Note: the PDK is modified. The flow below ran on ASAP7 with modified .lib files, in which the cells' delays, pin capacitances and power were randomly rescaled. The results are therefore not those of the original ASAP7. The other PDK files (.lef, .gds, wire RC) are unchanged.

File: config.mk
export PLATFORM = asap7
export DESIGN_NAME = spi_rx_arbiter
export DESIGN_NICKNAME = d
export VERILOG_FILES = /design/src/rtl/spi_rx_arbiter.sv
export SDC_FILE = /design/constraint.sdc
export NUM_CORES = 1
export LEC_CHECK = 0
export ABC_AREA = 1
export CAP_MARGIN = 20
export CORE_ASPECT_RATIO = 1.25
export CORE_MARGIN = 3
export CORE_UTILIZATION = 43
export CORNER = WC
export DETAILED_ROUTE_END_ITERATION = 8
export DONT_BUFFER_PORTS = 1
export RECOVER_POWER = 50
export SLEW_MARGIN = 20
export SYNTH_ARGS = -nofsm -noshare
export SYNTH_HDL_FRONTEND = slang
export SYNTH_SLANG_ARGS = --single-unit
export WC_NLDM_LIB_FILES = /design/modified/asap7sc7p5t_AO_RVT_SS_nldm_211120.lib /design/modified/asap7sc7p5t_INVBUF_RVT_SS_nldm_220122.lib /design/modified/asap7sc7p5t_OA_RVT_SS_nldm_211120.lib /design/modified/asap7sc7p5t_SIMPLE_RVT_SS_nldm_211120.lib /design/modified/asap7sc7p5t_SEQ_RVT_SS_nldm_220123.lib
File: constraint.sdc
# times in ps, capacitances in fF
create_clock -name aclk -period 550 [get_ports aclk]
set_input_delay 82.5 -clock aclk [delete_from_list [all_inputs] [get_ports aclk]]
set_output_delay 82.5 -clock aclk [all_outputs]
set_load 0.5 [all_outputs]
File: src/rtl/spi_rx_arbiter.sv
// spi_rx_arbiter: round-robin merge of NUM_CH word streams onto one AXI-Stream port.
// Each grant forwards a burst of up to BURST_LEN words tagged with the channel id.
// The newest accepted word waits in a hold register until the burst end is known,
// so tlast can be attached to it. A stalled channel is closed out after TIMEOUT cycles.
module spi_rx_arbiter #(
   parameter int unsigned DATA_W    = 32,
   parameter int unsigned CH_W      = 2,
   parameter int unsigned BURST_LEN = 4,
   parameter int unsigned TIMEOUT   = 64
) (
   input  logic                             aclk,
   input  logic                             areset,
   input  logic [(1<<CH_W)*DATA_W-1:0]      s_tdata,
   input  logic [(1<<CH_W)-1:0]             s_tvalid,
   output logic [(1<<CH_W)-1:0]             s_tready,
   output logic [DATA_W-1:0]                m_tdata,
   output logic [CH_W-1:0]                  m_tuser,
   output logic                             m_tvalid,
   output logic                             m_tlast,
   input  logic                             m_tready,
   output logic                             busy,
   output logic                             trunc,
   output logic [15:0]                      burst_cnt
);

   localparam int unsigned NUM_CH = 1 << CH_W;
   localparam int unsigned TMR_W  = $clog2(TIMEOUT);
   localparam int unsigned BEAT_W = $clog2(BURST_LEN + 1);

   typedef enum logic [1:0] {StIdle, StBurst, StFlush} state_e;

   state_e              state_q, state_d;
   logic [CH_W-1:0]     rr_ptr_q, rr_ptr_d;
   logic [CH_W-1:0]     grant_q, grant_d;
   logic [BEAT_W-1:0]   beat_q, beat_d;
   logic [TMR_W-1:0]    timer_q, timer_d;
   logic                hold_v_q, hold_v_d;
   logic [DATA_W-1:0]   hold_data_q, hold_data_d;
   logic [CH_W-1:0]     hold_id_q, hold_id_d;
   logic                o_valid_q, o_valid_d;
   logic [DATA_W-1:0]   o_data_q, o_data_d;
   logic [CH_W-1:0]     o_id_q, o_id_d;
   logic                o_last_q, o_last_d;
   logic [15:0]         burst_cnt_q, burst_cnt_d;

   logic                o_free;
   logic                accept;
   logic [DATA_W-1:0]   sel_data;
   logic [CH_W-1:0]     rr_grant;
   logic [CH_W-1:0]     rr_idx;

   assign o_free = !o_valid_q || m_tready;

   // Round-robin pick: first valid channel at or after rr_ptr, wrapping upward.
   always_comb begin
      rr_grant = rr_ptr_q;
      rr_idx   = '0;
      for (int i = NUM_CH - 1; i >= 0; i--) begin
         rr_idx = rr_ptr_q + CH_W'(i);
         if (s_tvalid[rr_idx]) rr_grant = rr_idx;
      end
   end

   // Select the granted channel's word.
   always_comb begin
      sel_data = '0;
      for (int i = 0; i < NUM_CH; i++) begin
         if (grant_q == CH_W'(i)) sel_data = s_tdata[i*DATA_W +: DATA_W];
      end
   end

   // Only the granted channel sees ready, and only while H can drain into O.
   always_comb begin
      s_tready = '0;
      if (state_q == StBurst) s_tready[grant_q] = !hold_v_q || o_free;
   end

   assign accept = s_tvalid[grant_q] && s_tready[grant_q];

   // Next-state, hold/output register loads and timeout handling.
   always_comb begin
      state_d     = state_q;
      rr_ptr_d    = rr_ptr_q;
      grant_d     = grant_q;
      beat_d      = beat_q;
      timer_d     = timer_q;
      hold_v_d    = hold_v_q;
      hold_data_d = hold_data_q;
      hold_id_d   = hold_id_q;
      o_valid_d   = o_valid_q && !m_tready;
      o_data_d    = o_data_q;
      o_id_d      = o_id_q;
      o_last_d    = o_last_q;
      burst_cnt_d = burst_cnt_q;
      trunc       = 1'b0;

      unique case (state_q)
         StIdle: begin
            if (|s_tvalid) begin
               grant_d = rr_grant;
               beat_d  = '0;
               timer_d = '0;
               state_d = StBurst;
            end
         end
         StBurst: begin
            if (accept) begin
               // Previous word is no longer the last one: release it without tlast.
               if (hold_v_q) begin
                  o_valid_d = 1'b1;
                  o_data_d  = hold_data_q;
                  o_id_d    = hold_id_q;
                  o_last_d  = 1'b0;
               end
               hold_v_d    = 1'b1;
               hold_data_d = sel_data;
               hold_id_d   = grant_q;
               beat_d      = beat_q + BEAT_W'(1);
               timer_d     = '0;
               if (beat_q == BEAT_W'(BURST_LEN - 1)) state_d = StFlush;
            end else if (timer_q == TMR_W'(TIMEOUT - 1)) begin
               if (hold_v_q) begin
                  trunc   = 1'b1;
                  state_d = StFlush;
               end else begin
                  rr_ptr_d = grant_q + CH_W'(1);
                  state_d  = StIdle;
               end
            end else begin
               timer_d = timer_q + TMR_W'(1);
            end
         end
         StFlush: begin
            if (o_free) begin
               o_valid_d   = 1'b1;
               o_data_d    = hold_data_q;
               o_id_d      = hold_id_q;
               o_last_d    = 1'b1;
               hold_v_d    = 1'b0;
               rr_ptr_d    = grant_q + CH_W'(1);
               burst_cnt_d = burst_cnt_q + 16'd1;
               state_d     = StIdle;
            end
         end
         default: state_d = StIdle;
      endcase
   end

   // State and datapath registers with synchronous reset.
   always_ff @(posedge aclk) begin
      if (areset) begin
         state_q     <= StIdle;
         rr_ptr_q    <= '0;
         grant_q     <= '0;
         beat_q      <= '0;
         timer_q     <= '0;
         hold_v_q    <= 1'b0;
         hold_data_q <= '0;
         hold_id_q   <= '0;
         o_valid_q   <= 1'b0;
         o_data_q    <= '0;
         o_id_q      <= '0;
         o_last_q    <= 1'b0;
         burst_cnt_q <= '0;
      end else begin
         state_q     <= state_d;
         rr_ptr_q    <= rr_ptr_d;
         grant_q     <= grant_d;
         beat_q      <= beat_d;
         timer_q     <= timer_d;
         hold_v_q    <= hold_v_d;
         hold_data_q <= hold_data_d;
         hold_id_q   <= hold_id_d;
         o_valid_q   <= o_valid_d;
         o_data_q    <= o_data_d;
         o_id_q      <= o_id_d;
         o_last_q    <= o_last_d;
         burst_cnt_q <= burst_cnt_d;
      end
   end

   assign m_tdata   = o_data_q;
   assign m_tuser   = o_id_q;
   assign m_tvalid  = o_valid_q;
   assign m_tlast   = o_last_q;
   assign busy      = (state_q != StIdle);
   assign burst_cnt = burst_cnt_q;

endmodule

File: asap7_excerpts/config.mk
# Some lines of asap7/config.mk
# A value set with ?= is a default, which the design's own settings replace.
export DONT_USE_CELLS          = *x1p*_ASAP7* *xp*_ASAP7*
export DONT_USE_CELLS          += SDF* ICG*
export IO_PLACER_H             ?= M4
export IO_PLACER_V             ?= M5
export MIN_ROUTING_LAYER       ?= M2
export MIN_CLK_ROUTING_LAYER   ?= M4
export MAX_ROUTING_LAYER       ?= M7
File: asap7_excerpts/tech.lef
# Some lines of asap7/lef/asap7_tech_1x_201209.lef
LAYER M2
  TYPE ROUTING ;
  DIRECTION HORIZONTAL ;
  WIDTH 0.018 ;
  PITCH 0.045 0.036 ;
END M2
LAYER M3
  TYPE ROUTING ;
  DIRECTION VERTICAL ;
  PITCH 0.036 ;
  WIDTH 0.018 ;
END M3
LAYER M4
  TYPE ROUTING ;
  DIRECTION HORIZONTAL ;
  PITCH 0.048 ;
  WIDTH 0.024 ;
END M4
LAYER M5
  TYPE ROUTING ;
  DIRECTION VERTICAL ;
  PITCH 0.048 ;
  WIDTH 0.024 ;
END M5
LAYER M6
  TYPE ROUTING ;
  DIRECTION HORIZONTAL ;
  PITCH 0.064 ;
  WIDTH 0.032 ;
END M6
LAYER M7
  TYPE ROUTING ;
  DIRECTION VERTICAL ;
  PITCH 0.064 ;
  WIDTH 0.032 ;
  TYPE ROUTING ;
  DIRECTION VERTICAL ;
END M7
# Some lines of asap7/lef/asap7sc7p5t_28_R_1x_220121a.lef
SITE asap7sc7p5t
  CLASS CORE ;
  SIZE 0.054 BY 0.270 ;
END asap7sc7p5t
File: asap7_excerpts/setRC.tcl
# Some lines of asap7/setRC.tcl
# Resistance in kohm and capacitance in fF, per um of wire. Final timing uses extracted values instead.
set_layer_rc -layer M2 -resistance 4.62311E-02 -capacitance 1.84542E-01
set_layer_rc -layer M3 -resistance 3.63251E-02 -capacitance 1.53955E-01
set_layer_rc -layer M4 -resistance 2.03083E-02 -capacitance 1.89434E-01
set_layer_rc -layer M5 -resistance 1.93005E-02 -capacitance 1.71593E-01
set_layer_rc -layer M6 -resistance 1.18619E-02 -capacitance 1.76146E-01
set_layer_rc -layer M7 -resistance 1.25311E-02 -capacitance 1.47030E-01
set_wire_rc -signal -resistance 3.23151E-02 -capacitance 1.73323E-01
set_wire_rc -clock -resistance 5.13971E-02 -capacitance 1.44549E-01
File: asap7_excerpts/modified/cells.lib
/* modified .lib (not the original values) */
/* An excerpt, not the whole library; the values are the modified ones that the flow read. Cells:
   for some kinds of gate, the type with the most instances after synthesis (run 1). It also covers
   part of the worst setup path after synthesis (run 1). Delay tables are given for some arcs of
   that path, cut to the rows and columns near its slews and loads. Of an arc's conditions, only
   those that set its delay on the path are kept. Further tables are examples, with their first few
   index points only. All files have the units and conditions of the first. Everything else is left
   out. */
/* /design/modified/asap7sc7p5t_AO_RVT_SS_nldm_211120.lib (modified) */
library (asap7sc7p5t_AO_RVT_SS_nldm_211120) {
  delay_model : table_lookup;
  capacitive_load_unit (1,ff);
  leakage_power_unit : "1pW";
  time_unit : "1ps";
  voltage_unit : "1V";
  nom_voltage : 0.63;
  lu_table_template (delay_template_7x7_x1) {
    variable_1 : input_net_transition;
    variable_2 : total_output_net_capacitance;
  }
  power_lut_template (power_template_7x7_x1) {
    variable_1 : input_transition_time;
    variable_2 : total_output_net_capacitance;
  }
  cell (AO21x1_ASAP7_75t_R) {
    area : 0.08748;
    pin (Y) {
      direction : output;
      function : "(A1 * A2) + (B)";
      timing () {
        related_pin : "B";
        timing_sense : positive_unate;
        timing_type : combinational;
        when : "(!A1 * A2)";
        cell_rise (delay_template_7x7_x1) {
          index_1 ("40, 80");
          index_2 ("2.88, 5.76");
          values ( \
            "35.663, 50.3356", \
            "42.0277, 56.7826" \
          );
        }
      }
    }
    pin (A1) {
      direction : input;
      capacitance : 0.694583;
    }
    pin (A2) {
      direction : input;
      capacitance : 0.71314;
    }
    pin (B) {
      direction : input;
      capacitance : 0.71434;
    }
  }
  cell (AOI21x1_ASAP7_75t_R) {
    area : 0.11664;
    leakage_power () {
      value : 1447.02;
    }
    pin (Y) {
      direction : output;
      function : "(!A1 * !B) + (!A2 * !B)";
      internal_power () {
        related_pin : "B";
        when : "(!A1 * !A2)";
        rise_power (power_template_7x7_x1) {
          index_1 ("5, 10");
          index_2 ("0.36, 0.72");
          values ( \
            "0.22473, 0.227482", \
            "0.220857, 0.222317" \
          );
        }
      }
    }
    pin (A1) {
      direction : input;
      capacitance : 1.38976;
    }
    pin (A2) {
      direction : input;
      capacitance : 1.19523;
    }
    pin (B) {
      direction : input;
      capacitance : 1.43957;
    }
  }
}
/* /design/modified/asap7sc7p5t_INVBUF_RVT_SS_nldm_220122.lib (modified) */
library (asap7sc7p5t_INVBUF_RVT_SS_nldm_211120) {
  lu_table_template (delay_template_7x7_x1) {
    variable_1 : input_net_transition;
    variable_2 : total_output_net_capacitance;
  }
  cell (BUFx2_ASAP7_75t_R) {
    area : 0.0729;
    leakage_power () {
      value : 3319.18;
    }
    pin (Y) {
      direction : output;
      function : "A";
    }
    pin (A) {
      direction : input;
      capacitance : 0.724295;
    }
  }
  cell (BUFx3_ASAP7_75t_R) {
    area : 0.08748;
    pin (Y) {
      direction : output;
      function : "A";
      timing () {
        related_pin : "A";
        timing_sense : positive_unate;
        timing_type : combinational;
        cell_rise (delay_template_7x7_x1) {
          index_1 ("10, 20, 40, 80");
          index_2 ("2.88, 5.76, 11.52, 23.04");
          values ( \
            "28.2294, 35.2017, 48.3608, 74.1617", \
            "32.1122, 39.0748, 52.2293, 78.0331", \
            "39.1306, 46.0619, 59.2071, 85.0456", \
            "49.3825, 56.497, 69.7426, 95.489" \
          );
        }
      }
    }
    pin (A) {
      direction : input;
      capacitance : 0.840421;
    }
  }
  cell (INVx1_ASAP7_75t_R) {
    area : 0.04374;
    leakage_power () {
      value : 933.449;
    }
    pin (Y) {
      direction : output;
      function : "!A";
    }
    pin (A) {
      direction : input;
      capacitance : 0.775546;
    }
  }
  cell (INVx2_ASAP7_75t_R) {
    area : 0.05832;
    pin (Y) {
      direction : output;
      function : "!A";
      timing () {
        related_pin : "A";
        timing_sense : negative_unate;
        timing_type : combinational;
        cell_rise (delay_template_7x7_x1) {
          index_1 ("40, 80, 160");
          index_2 ("1.44, 2.88, 5.76");
          values ( \
            "16.0472, 21.876, 30.3782", \
            "21.1993, 29.2747, 41.2467", \
            "27.7493, 38.74, 55.4019" \
          );
        }
      }
    }
    pin (A) {
      direction : input;
      capacitance : 1.48654;
    }
  }
}
/* /design/modified/asap7sc7p5t_OA_RVT_SS_nldm_211120.lib (modified) */
library (asap7sc7p5t_OA_RVT_SS_nldm_211120) {
  lu_table_template (delay_template_7x7_x1) {
    variable_1 : input_net_transition;
    variable_2 : total_output_net_capacitance;
  }
  power_lut_template (power_template_7x7_x1) {
    variable_1 : input_transition_time;
    variable_2 : total_output_net_capacitance;
  }
  cell (OA21x2_ASAP7_75t_R) {
    area : 0.10206;
    leakage_power () {
      value : 2595.51;
    }
    pin (Y) {
      direction : output;
      function : "(A1 * B) + (A2 * B)";
      internal_power () {
        related_pin : "B";
        when : "(!A1 * A2)";
        rise_power (power_template_7x7_x1) {
          index_1 ("5, 10, 20");
          index_2 ("1.44, 2.88");
          values ( \
            "0.139031, 0.145138", \
            "0.137085, 0.142978", \
            "0.1338, 0.139136" \
          );
        }
      }
    }
    pin (A1) {
      direction : input;
      capacitance : 0.569436;
    }
    pin (A2) {
      direction : input;
      capacitance : 0.602646;
    }
    pin (B) {
      direction : input;
      capacitance : 0.590085;
    }
  }
  cell (OAI21x1_ASAP7_75t_R) {
    area : 0.11664;
    pin (Y) {
      direction : output;
      function : "(!A1 * !A2) + (!B)";
      timing () {
        related_pin : "B";
        timing_sense : negative_unate;
        timing_type : combinational;
        when : "(!A1 * A2)";
        cell_rise (delay_template_7x7_x1) {
          index_1 ("40, 80, 160");
          index_2 ("5.76, 11.52, 23.04");
          values ( \
            "29.0981, 43.5242, 71.887", \
            "39.4508, 55.2402, 83.4803", \
            "53.1132, 74.9945, 107.075" \
          );
        }
      }
    }
    pin (A1) {
      direction : input;
      capacitance : 1.14135;
    }
    pin (A2) {
      direction : input;
      capacitance : 0.970547;
    }
    pin (B) {
      direction : input;
      capacitance : 1.29599;
    }
  }
}
/* /design/modified/asap7sc7p5t_SIMPLE_RVT_SS_nldm_211120.lib (modified) */
library (asap7sc7p5t_SIMPLE_RVT_SS_nldm_211120) {
  lu_table_template (delay_template_7x7_x1) {
    variable_1 : input_net_transition;
    variable_2 : total_output_net_capacitance;
  }
  cell (AND3x1_ASAP7_75t_R) {
    area : 0.08748;
    leakage_power () {
      value : 2427.56;
    }
    pin (Y) {
      direction : output;
      function : "(A * B * C)";
      timing () {
        related_pin : "C";
        timing_sense : positive_unate;
        timing_type : combinational;
        cell_rise (delay_template_7x7_x1) {
          index_1 ("20, 40, 80");
          index_2 ("0.72, 1.44, 2.88");
          values ( \
            "30.7159, 35.5294, 43.9282", \
            "33.8117, 38.6439, 47.0255", \
            "38.8198, 43.7873, 52.3937" \
          );
        }
      }
    }
    pin (A) {
      direction : input;
      capacitance : 0.779109;
    }
    pin (B) {
      direction : input;
      capacitance : 0.725809;
    }
    pin (C) {
      direction : input;
      capacitance : 0.724687;
    }
  }
  cell (NAND2x1_ASAP7_75t_R) {
    area : 0.08748;
    leakage_power () {
      value : 958.706;
    }
    pin (Y) {
      direction : output;
      function : "(!A) + (!B)";
      timing () {
        related_pin : "A";
        timing_sense : negative_unate;
        timing_type : combinational;
        cell_rise (delay_template_7x7_x1) {
          index_1 ("5, 10, 20");
          index_2 ("0.72, 1.44");
          values ( \
            "14.7943, 19.4853", \
            "16.4193, 21.1507", \
            "19.9158, 24.6184" \
          );
        }
      }
    }
    pin (A) {
      direction : input;
      capacitance : 1.32261;
    }
    pin (B) {
      direction : input;
      capacitance : 1.32195;
    }
  }
  cell (NOR2x1_ASAP7_75t_R) {
    area : 0.08748;
    leakage_power () {
      value : 1420.16;
    }
    pin (Y) {
      direction : output;
      function : "(!A * !B)";
    }
    pin (A) {
      direction : input;
      capacitance : 1.23167;
    }
    pin (B) {
      direction : input;
      capacitance : 1.25191;
    }
  }
  cell (NOR2x2_ASAP7_75t_R) {
    area : 0.1458;
    pin (Y) {
      direction : output;
      function : "(!A * !B)";
      timing () {
        related_pin : "B";
        timing_sense : negative_unate;
        timing_type : combinational;
        cell_fall (delay_template_7x7_x1) {
          index_1 ("40, 80, 160");
          index_2 ("2.88, 5.76, 11.52");
          values ( \
            "19.4929, 25.5744, 36.1387", \
            "26.5221, 34.9223, 47.5988", \
            "36.5274, 48.2712, 65.7985" \
          );
        }
      }
    }
    pin (A) {
      direction : input;
      capacitance : 2.37127;
    }
    pin (B) {
      direction : input;
      capacitance : 2.52466;
    }
  }
  cell (OR3x1_ASAP7_75t_R) {
    area : 0.08748;
    leakage_power () {
      value : 1165.69;
    }
    pin (Y) {
      direction : output;
      function : "(A) + (B) + (C)";
      timing () {
        related_pin : "A";
        timing_sense : positive_unate;
        timing_type : combinational;
        cell_rise (delay_template_7x7_x1) {
          index_1 ("5, 10, 20");
          index_2 ("0.72, 1.44, 2.88");
          values ( \
            "14.4381, 18.0958, 25.1047", \
            "15.747, 19.4227, 26.4646", \
            "18.3573, 22.0135, 28.9753" \
          );
        }
      }
    }
    pin (A) {
      direction : input;
      capacitance : 0.691966;
    }
    pin (B) {
      direction : input;
      capacitance : 0.643738;
    }
    pin (C) {
      direction : input;
      capacitance : 0.644394;
    }
  }
  cell (XOR2x2_ASAP7_75t_R) {
    area : 0.16038;
    leakage_power () {
      value : 4278.99;
    }
    pin (Y) {
      direction : output;
      function : "(A * !B) + (!A * B)";
      timing () {
        related_pin : "A";
        timing_sense : positive_unate;
        timing_type : combinational;
        when : "!B";
        cell_rise (delay_template_7x7_x1) {
          index_1 ("5, 10");
          index_2 ("1.44, 2.88");
          values ( \
            "27.2131, 32.2431", \
            "28.4131, 33.4323" \
          );
        }
      }
    }
    pin (A) {
      direction : input;
      capacitance : 1.14379;
    }
    pin (B) {
      direction : input;
      capacitance : 1.21656;
    }
  }
}
/* /design/modified/asap7sc7p5t_SEQ_RVT_SS_nldm_220123.lib (modified) */
library (asap7sc7p5t_SEQ_RVT_SS_nldm_220123) {
  lu_table_template (delay_template_7x7) {
    variable_1 : input_net_transition;
    variable_2 : total_output_net_capacitance;
  }
  power_lut_template (passive_power_template_7x1) {
    variable_1 : input_transition_time;
  }
  cell (DFFHQNx1_ASAP7_75t_R) {
    area : 0.2916;
    leakage_power () {
      value : 4029.75;
    }
    pin (QN) {
      direction : output;
      function : "IQN";
      timing () {
        related_pin : "CLK";
        timing_sense : non_unate;
        timing_type : rising_edge;
        cell_fall (delay_template_7x7) {
          index_1 ("5, 10, 20");
          index_2 ("2.88, 5.76, 11.52");
          values ( \
            "84.0063, 101.713, 130.728", \
            "85.7005, 103.412, 132.423", \
            "89.0572, 106.776, 135.735" \
          );
        }
      }
    }
    pin (CLK) {
      direction : input;
      capacitance : 0.437705;
      internal_power () {
        when : "(!D * !QN)";
        fall_power (passive_power_template_7x1) {
          index_1 ("5, 10");
          values ( \
            "0.654388, 0.651339" \
          );
        }
      }
    }
    pin (D) {
      direction : input;
      capacitance : 0.514231;
    }
    ff (IQN,IQNN) {
      clocked_on : "CLK";
      next_state : "!D";
    }
  }
}
# results with the modified .lib
======== After elaboration in Yosys (flattened, before gate mapping) ========
Cells that the tools add are included.
operators by class
  equal/unequal tests ..................... 17
  bitwise logic cells ..................... 1
  $add $sub $neg .......................... 7
  order comparisons ....................... 6
  muxes and demuxes ....................... 65
  reduce and logical (&&, ||, !) cells .... 23
operators with widths
  kind                                                                     number
  32-bit 2-to-1 mux                                                        7
  32-bit one-hot mux with 2 select lines                                   1
  2-bit 2-to-1 mux                                                         17
  1-bit 2-to-1 mux                                                         19
  6-bit 2-to-1 mux                                                         3
  16-bit by 1-bit adder with 16-bit output, second input constant          1
  2-bit by 3-bit < comparator with 1-bit output, second input constant     5
  1-bit binary-select mux with 2-bit select                                6
  2-bit inequality test, second input constant                             6
  6-bit one-hot mux with 2 select lines                                    1
  3-bit AND reduction                                                      3
  2-bit one-hot mux with 2 select lines                                    2
  4-bit AND reduction                                                      2
  6-bit by 1-bit adder with 6-bit output, second input constant            1
  2-bit == test, second input constant                                     3
  6-bit == test, second input constant                                     1
  3-bit 2-to-1 mux                                                         2
  3-bit by 2-bit inequality test with 1-bit output, second input constant  2
  1-bit one-hot mux with 2 select lines                                    3
  2-bit one-hot mux with 3 select lines                                    1
  3-bit one-hot mux with 2 select lines                                    1
  2-bit AND reduction                                                      3
  2-bit nonzero test                                                       3
  5-bit AND reduction                                                      1
  16 further kinds                                                         25
storage, ports and cells
  input bits .............................. 135
  register bits after elaboration ......... 102

======== Longest topological paths before layout ========
Gate-level depths: netlist (run 1).
  depth in word-level cells ............... 11
  mapped depth ............................ 9

======== Worst setup path before layout (run 1) ========
Ideal clock, no wire load.
  kind .................................... register to output
  start point ............................. register state_q[1]
  end point ............................... output port trunc
  cell stages (with the launch flop) ...... 8
  arrival ................................. 369.6 ps
  setup slack ............................. 98.0 ps
  path through ............................ DFFHQNx1 -> INVx2 -> NOR2x2 -> OAI21x1 -> AO21x1 -> BUFx3 -> BUFx2 -> AND3x1
between the ends
  longest elaborated chain between the ends .. 7
RTL lines
  what                                        RTL line  text
  start: declaration                          32        state_e state_q, state_d;
  start signal: assignment                    152       state_q <= StIdle;
  start signal: assignment                    166       state_q <= state_d;
  2-bit by 1-bit == test with 1-bit output *  75, 97
  4-bit 2-to-1 mux                            75        if (state_q == StBurst) s_tready[grant_q] = !hold_v_q || o_free;
  1-bit binary-select mux with 2-bit select   78        assign accept = s_tvalid[grant_q] && s_tready[grant_q];
  1-bit 2-to-1 mux (implied by the code)      78
  1-bit logical AND                           78
  1-bit 2-to-1 mux                            107       if (accept) begin
  1-bit 2-to-1 mux *                          97        unique case (state_q)
  end: declaration                            22        output logic trunc,
Every way passes the cells marked *; elsewhere a longest branch is shown, timed or not. The select of a mux whose other input is x is not followed.

======== Worst setup path after layout (run 1) ========
  start point ............................. register state_q[1]
  end point ............................... register o_last_q (netlist: m_tlast)
between the ends
  longest elaborated chain between the ends .. 7
  elaborated cells on any way between the ends .. 12
  classes of those cells .................. eq/ne: 5; mux: 4; reduce/logical: 3
RTL lines
  what                                       RTL line  text
  2-bit by 1-bit == test with 1-bit output   75, 97
  4-bit 2-to-1 mux                           75
  1-bit binary-select mux with 2-bit select  78
  1-bit 2-to-1 mux (implied by the code)     78
  1-bit logical AND                          78
  2-bit inequality test (no line)            n/a
  4-bit AND reduction (no line)              n/a
  end signal: assignment                     177       o_last_q <= o_last_d;
  end: declaration                           43        logic o_last_q, o_last_d;
Parallel ways exist; a longest one is shown, timed or not. The select of a mux whose other input is x is not followed.
A chain may end at the register's enable or synchronous reset.

======== Use of the excerpt's cells after synthesis (run 1) ========
cells by type
  cell type                      number  total area (µm²)
  INVx1                          126     5.511
  DFFHQNx1                       102     29.743
  OA21x2                         79      8.063
  AOI21x1                        60      6.998
  NOR2x1                         39      3.412
  NAND2x1                        38      3.324
  AO21x1                         37      3.237
  BUFx2                          36      2.624
  OAI21x1                        31      3.616
  AND3x1                         22      1.925
  OR3x1                          13      1.137
  XOR2x2                         3       0.481
  NOR2x2                         3       0.437
  BUFx3                          3       0.262
  INVx2                          1       0.058
  types not in the excerpt (15)  116     14.624
  all cells                      709     85.453

======== Worst setup path after synthesis (run 1), arc by arc ========
Ideal clock, no wire load.
launch
  kind .................................... register to output
  clock arrival at the launching flip-flop .. 0.0 ps
arc by arc
  cell type  timing arc  edge in and out  slew at the input (ps)  output load (fF)  arc delay (ps)  output arrival (ps)
  DFFHQNx1   CLK->QN     rise->fall       0.0                     4.81              94.2            94.2
  INVx2      A->Y        fall->rise       67.7                    5.19              35.7            129.9
  NOR2x2     B->Y        rise->fall       44.0                    5.66              26.3            156.2
  OAI21x1    B->Y        fall->rise       42.9                    5.90              30.2            186.4
  AO21x1     B->Y        rise->rise       76.2                    3.01              42.1            228.5
  BUFx3      A->Y        rise->rise       38.7                    8.06              50.9            279.4
  BUFx2      A->Y        rise->rise       46.1                    6.08              56.5            335.9
  AND3x1     C->Y        rise->rise       50.8                    0.50              33.7            369.6
end of the path
  arrival ................................. 369.6 ps
  data required time ...................... 467.5 ps
  setup slack ............................. 97.9 ps

# results with the modified .lib
==> results of run 1 <==
## power groups by stage
| stage | sequential, mW | combinational (mW) | clock [mW] |
|---|---|---|---|
| final | 0.452 | 0.481 | 0.110 |
| after global placement | 0.465 | 0.449 | 0 |
| after detailed placement | 0.466 | 0.453 | 0 |
| after global routing | 0.456 | 0.506 | 0.117 |
| after CTS | 0.452 | 0.483 | 0.111 |
| after floorplan | 0.455 | 0.431 | 0 |
## routing by layer
layer	GRT usage, %	part of all wire [%]	vias up	wire, µm
M5	4.26	10	2	243
M7	0	0	-	0
M3	12.3	43	392	1020
M6	0	0	0	0
M4	3.74	13	149	299
M2	13.0	34	3308	807
M1	-	-	2429	-
## per-stage QoR
step | utilization (%) | hold slack, ps | setup slack, ps
2_1_floorplan | - | 85.4 | 98.0
4_1_cts | 47.1 | 0.0862 | 9.00
5_1_grt | 47.2 | 0.547 | 6.89
3_5_place_dp | 44.5 | 87.3 | 91.5
3_3_place_gp | 44.5 | 86.8 | 98.0
6_report | 47.2 | 8.85 | 17.4
## state kept, by name, summed over array words and instances, names as in the netlist
name         count
hold_data_q     32
m_tdata         32
burst_cnt       16
timer_q          6
beat_q           3
grant_q          2
hold_id_q        2
m_tuser          2
rr_ptr_q         2
state_q          2
hold_v_q         1
m_tlast          1
m_tvalid         1
## path summary, 6_finish.rpt
check | cells after the start | slack, ps | to
max | 7 | 17 | m_tlast
min | 2 | 9 | hold_data_q[5]
max reg2reg | 7 | 17 | m_tlast
min reg2reg | 2 | 80 | m_tuser[1]
## final cells by class
cell class | count | area [µm²] | share of cell area, %
inverter | 127 | 5.58 | 6.11
timing repair buffer | 55 | 4.40 | 4.82
clock buffer | 14 | 1.75 | 1.91
clock inverter | 2 | 0.175 | 0.191
multi-input combinational | 437 | 46.5 | 50.8
sequential | 102 | 29.8 | 32.5
tap | 114 | 3.32 | 3.64
## synthesized netlist by cell type (5+ instances only)
library cell	number	area share [%]
AND2x2	19	1.9
AOI22x1	11	1.9
AO221x1	6	1.0
OAI21x1	31	4.2
OA21x2	79	9.4
NOR2x1	39	4.0
AO22x1	22	3.4
INVx1	126	6.4
AND4x1	5	0.60
BUFx2	36	3.1
NAND2x1	38	3.9
AOI21x1	60	8.2
OR3x1	13	1.3
AO21x1	37	3.8
DFFHQNx1	102	35
OA22x2	16	2.7
AND3x1	22	2.3
OA211x2	20	2.7
## critical path: cells and delay by family (launching register included)
kind	cells	cell delay, ps
buffers and inverters	2	96
AND/OR/NAND/NOR	3	153
flip-flops	1	112
AO/OA/AOI/OAI	2	80
## cell families (layout without fill, tap and decap cells)
logic type	after synthesis	count (layout)	synth area share (%)
AO/OA/AOI/OAI	286	286	38.1
AND/OR/NAND/NOR	146	146	15.4
buffers and inverters	170	198	10.8
XOR/XNOR	5	5	0.938
flip-flops	102	102	34.8
## what timing repair did
| item | 4_1_cts | 5_1_grt |
|---|---|---|
| hold buffers | 41 | 5 |
| endpoints found under the hold margin | 60 | 4 |
| setup endpoints to repair | 0 | 3 |
==> metrics.md, run 1 <==
| Metric | Value |
|---|---|
| Clock insertion delay at the later pin of the skew report | between 100 and 150 ps |
| Post-synthesis sequential area ratio | a little over a third |
| Most frequent cells in the layout | 125 x INVx1, 101 x DFFHQNx1, 79 x OA21x2 |
| Antenna cells | 0 |
| Root Buffer | BUFx4 |
| Layout Area Growth over Synthesis | 7.01% |
| WP data required | 639 ps |
| Yosys warns | 1 |
| First DRT Iteration DRCs | 136 |
| Min cycle time layout | 533 ps |
| WL/cell | approximately 2.8 µm |
| Worst endpoint data arrival time | a little over 600 ps |
| Peak supply drop | about 3300 µV |
| Wirelength, routed | 2.37 mm |
| Final Cycle Share | 96.8% |
| Fin cells | about 850 |
| Critical Path Start | state_q[1] |
| Switching Share | 35.6% |
| Gate power share | around 46% |
| Worst Tran Pin Value | between 200 and 250 ps |
| Max_cap viols | 0 |
| Clk slew on worst S/H paths | between 50 and 60 ps |
| CP cell instances | INVx2, NAND2x1, NOR2x1, OAI22x1, BUFx10, AO21x1, AND2x2 |
| ANT nets after route | 0 |
| Slew Limit Fails | 0 |
| Die X | 18.6 µm |
| CP endpoint kind | register |
| CTS buffer count | 9 |
| CTS tree | done |
| RSZ-0062 raised after global routing | false |
| F_max | between 1500 and 2000 MHz |
| Post-synthesis cell area | about 85 µm² |
| Clock Path Buffers | 2 |
| Endpoints failing setup | 0 |
| First-pass GRT wire length | ~3.4 mm |
| Clk_skew | just over 9 ps |
| Site Rows | 57 |
| Via count | roughly 6,300 |
| Worst path max stage delay | 112 ps |
| Post-Place Cell Area | about 86 µm² |
| Setup bufs post-CTS | 0 |
| Die height | 21.8 µm |
| Main synth FF type | DFFHQNx1 |
| TNS Setup | 0 ps |
| Critical path class | register to register |
| DRC | 0 |
| Initial DRT Pass Iterations | 4 |
| H-tree depth | 3 |
| Lkg Pwr | 1300 nW |
| Synth Instances | just over 700 |
| Sequential cell fraction of total power | between 40 and 50% |
| Routability cong. | around 0.55 |
| Filler cells | approximately 1,000 |
| I/O Pins | between 150 and 200 |
| Number of synthesized register bits | approximately 100 |
| Run status | finished, final reports clean |
| CTS Sinks | ~100 |
| Initial Util | 44.1% |
| Post-DP HPWL | around 1.9 mm |
| Vias in the first global route | between 5,000 and 6,000 |
| Synth async-reset ratio | 0% |
| Grt total ovfl | 0 |
| Final hold violation count | 0 |
| Worst-path fanout max | 69 |
| Power Dens Cells | around 11,000 nW/µm² |
| Largest net degree at the start of global routing | 70 |
| Vias/cell | around 7.4 |
| NumNets Final | 867 |
| Tot GR Track Use | about 6.7% |
| Finished Cell Area | roughly 91 µm² |
| P_sw | ~0.37 mW |
| R2r startpoint | state_q[1] |
| Share of cells above drive strength 1 | between 20 and 30% |
| Critical hold path startpoint | s_tdata[101] |
| Overall Power | about 1.0 mW |
| Core area | just under 200 µm² |
| Hold crit path type | input port to register |
| Most common cell after layout, fill and taps aside | INVx1 |
| CP startpoint kind | register |
| Number of port buffers | 0 |
| Rel. slew slack | between 20% and 30% |
| Crit-path slowest cell | DFFHQNx1 |
| Cell variety after synth | 30 |
| Net Count, Synth | 844 |
| Cells after DPL | a little under 800 |
| Avg Synthesized Cell Area | around 0.12 µm² |
| Die ar. | roughly 400 µm² |
| Int Pwr | 0.670 mW |
| Power share of the clock group | roughly a tenth |
No activity file was read; power rests on OpenSTA's default activity.
==> inputs of run 2 (changes only) <==
--- a/config.mk
+++ b/config.mk
@@ -6,13 +6,15 @@
 export NUM_CORES = 1
 export LEC_CHECK = 0
 export ABC_AREA = 1
+export BUFFER_PORTS_ARGS = -buffer_cell BUFx2_ASAP7_75t_R
 export CAP_MARGIN = 20
 export CORE_ASPECT_RATIO = 1.25
 export CORE_MARGIN = 3
 export CORE_UTILIZATION = 43
 export CORNER = WC
+export CTS_BUF_LIST = BUFx2_ASAP7_75t_R
 export DETAILED_ROUTE_END_ITERATION = 8
-export DONT_BUFFER_PORTS = 1
+export PLACE_DENSITY = 0.69
 export RECOVER_POWER = 50
 export SLEW_MARGIN = 20
 export SYNTH_ARGS = -nofsm -noshare
# results with the modified .lib
==> metrics.md, run 2 (synthesized netlist as in run 1, its figures left out) <==
| Metric | Value |
|---|---|
| Run status | finished, final reports clean (unchanged) |
| RSZ-0062 raised after global routing | false (unchanged) |
| Lkg Pwr | 1730 nW (was 1300 nW) |
| Peak supply drop | 3000 µV (was 3340 µV) |
| Cell mode on critical path | BUFx2 |
| Number of port buffers | 192 (was 0) |
| Initial Util | 44.1% (unchanged) |
| Max_cap viols | 0 (unchanged) |
| Crit-path slowest cell | DFFHQNx2 (was DFFHQNx1) |
| Vias/cell | 6.74 (was 7.38) |
| Post-Place Cell Area | 101 µm² (was 86.1 µm²) |
| Root Buffer | BUFx2 (was BUFx4) |
| CP cell instances | BUFx3, AND2x2, OAI21x1, AO21x2, BUFx2, BUFx6f, AO21x1, OA21x2, BUFx2 (was INVx2, NAND2x1, NOR2x1, OAI22x1, BUFx10, AO21x1, AND2x2) |
| Initial DRT Pass Iterations | 4 (unchanged) |
| Worst Slack Setup Final | 18.8 ps (was 17.4 ps) |
| DRC | 0 (unchanged) |
| M3 WL | 1.09 mm (was 1.02 mm) |
| First-pass GRT wire length | 3.62 mm (was 3.39 mm) |
| Cells after DPL | 988 (was 789) |
| Die ar. | 405 µm² (unchanged) |
| Filler cells | 1,081 (was 1,036) |
| Worst Tran Pin Value | 198 ps (was 247 ps) |
| Most common cell after layout, fill and taps aside | BUFx2 (was INVx1) |
| Largest net degree at the start of global routing | 53 (was 70) |
| Die X | 18.6 µm (unchanged) |
| Min cycle time layout | 531 ps (was 533 ps) |
| M4 wire length | 258 µm (was 299 µm) |
| Slew Limit Fails | 0 (unchanged) |
| Rel. slew slack | 38.2% (was 22.9%) |
| Most frequent cells in the layout | 262 x BUFx2, 125 x INVx1, 101 x DFFHQNx1 (was 125 x INVx1, 101 x DFFHQNx1, 79 x OA21x2) |
| Share of cells above drive strength 1 | 45.2% (was 29.7%) |
| NumNets Final | 1,076 (was 867) |
| Clk slew on worst S/H paths | 89 ps (was 50 ps) |
| Worst path max stage delay | 114 ps (was 112 ps) |
| Critical path class | register to register (unchanged) |
| Vias in the first global route | 6,568 (was 5,779) |
| Fin cells | 1,060 (was 851) |
| I/O Pins | 193 (unchanged) |
| Wirelength, routed | 2.47 mm (was 2.37 mm) |
| WP data required | 656 ps (was 639 ps) |
| Post-DP HPWL | 1.93 mm (was 1.87 mm) |
| CTS tree | done (unchanged) |
| Top delay family on crit path | buffers and inverters (was simple AND/OR/NAND/NOR gates) |
| Final Cycle Share | 96.6% (was 96.8%) |
| CTS buffer count | 9 (unchanged) |
| Hold crit path type | input port to register (unchanged) |
| ANT nets after route | 0 (unchanged) |
| Core area | 194 µm² (unchanged) |
| Tot GR Track Use | 7.12% (was 6.72%) |
| Overall Power | 1.07 mW (was 1.04 mW) |
| Final hold violation count | 0 (unchanged) |
| Clk_skew | 15.1 ps (was 9.19 ps) |
| Site Rows | 57 (unchanged) |
| Hold WS | 9.93 ps (was 8.85 ps) |
| H-tree depth | 3 (unchanged) |
| CP startpoint kind | register (unchanged) |
| Endpoints failing setup | 0 (unchanged) |
| Clock Path Buffers | 2 (unchanged) |
| Grt total ovfl | 0 (unchanged) |
| M2 WL | 845 µm (was 807 µm) |
| Worst-path fanout max | 27 (was 69) |
| Pre-CTS WS | 91.2 ps (was 91.5 ps) |
| Worst Path Buf+Inv | 4 (was 2) |
| Worst endpoint data arrival time | 637 ps (was 621 ps) |
| First DRT Iteration DRCs | 124 (was 136) |
| WL/cell | 2.33 µm (was 2.79 µm) |
| Antenna cells | 0 (unchanged) |
| Die height | 21.8 µm (unchanged) |
| Finished Cell Area | 106 µm² (was 91.4 µm²) |
| Post-layout util | 54.8% (was 47.2%) |
| F_max | 1880 MHz (about the same) |
| CP endpoint kind | register (unchanged) |
| CTS Sinks | 102 (unchanged) |
| Clock insertion delay at the later pin of the skew report | 127 ps (was 109 ps) |
| Routability cong. | 0.551 (about the same) |
| TNS Setup | 0 ps (unchanged) |
| Via count | 7,144 (was 6,280) |
| Layout Area Growth over Synthesis | 24.2% (was 7.01%) |
| Power Dens Cells | 10,100 nW/µm² (was 11,400 nW/µm²) |
run 2: cell count changes in the layout (fill, tap and decap cells not counted), moves of 2 or more:
cell	before	now
BUFx4	9	1
BUFx5	3	1
BUFx2	49	262
INVx4	0	5
BUFx6f	0	3
BUFx12f	2	0
BUFx4f	2	0
BUFx3	2	5
run 2: report_power, final:
part / switching (mW) / total (mW) / internal, mW
Sequential: 0.0503 / 0.450 / 0.400
Clock: 0.0667 / 0.0883 / 0.0216
Combinational: 0.273 / 0.532 / 0.257
run 2: per-layer routing:
layer	GRT usage [%]	share of wire, %	up-vias
M4	2.91	10	180
M2	13.7	34	3708
M6	0	0	0
M1	-	-	2847
M3	13.2	44	407
M7	0	0	-
M5	5.42	11	2
run 2: final timing paths:
| check | startpoint | to | slack [ps] | depth (start not counted) |
|---|---|---|---|---|
| setup / recovery | grant_q[0] | hold_data_q[4] | 19 | 9 |
| hold / removal | m_tready | burst_cnt[1] | 10 | 4 |
| setup reg to reg | grant_q[0] | hold_data_q[4] | 19 | 9 |
| hold reg to reg | hold_data_q[26] | m_tdata[26] | 72 | 2 |
run 2: cell type report:
cell class	instances	area, µm²	area share [%]
Inverter	127	5.58	5.26
Multi-Input combinational cell	437	46.5	43.8
Sequential cell	102	29.8	28.0
Clock inverter	7	0.656	0.618
Tap cell	114	3.32	3.13
Clock buffer	9	0.656	0.618
Timing Repair Buffer	264	19.7	18.6
run 2: what timing repair did:
action / in CTS / in global routing
hold endpoints to repair: 16 / 15
cloned: 0 / 0
resized for setup: 1 / 0
pin swaps: 0 / 0
hold buffers: 32 / 15
setup buffers: 4 / 5
endpoints found under the setup margin: 3 / 1
run 2: worst register-to-register path: stages, from the launching register on:
cell	delay [ps]
DFFHQNx2	114
BUFx3	50
AND2x2	31
OAI21x1	25
AO21x2	34
BUFx2	83
BUFx6f	79
AO21x1	44
OA21x2	25
BUFx2	25
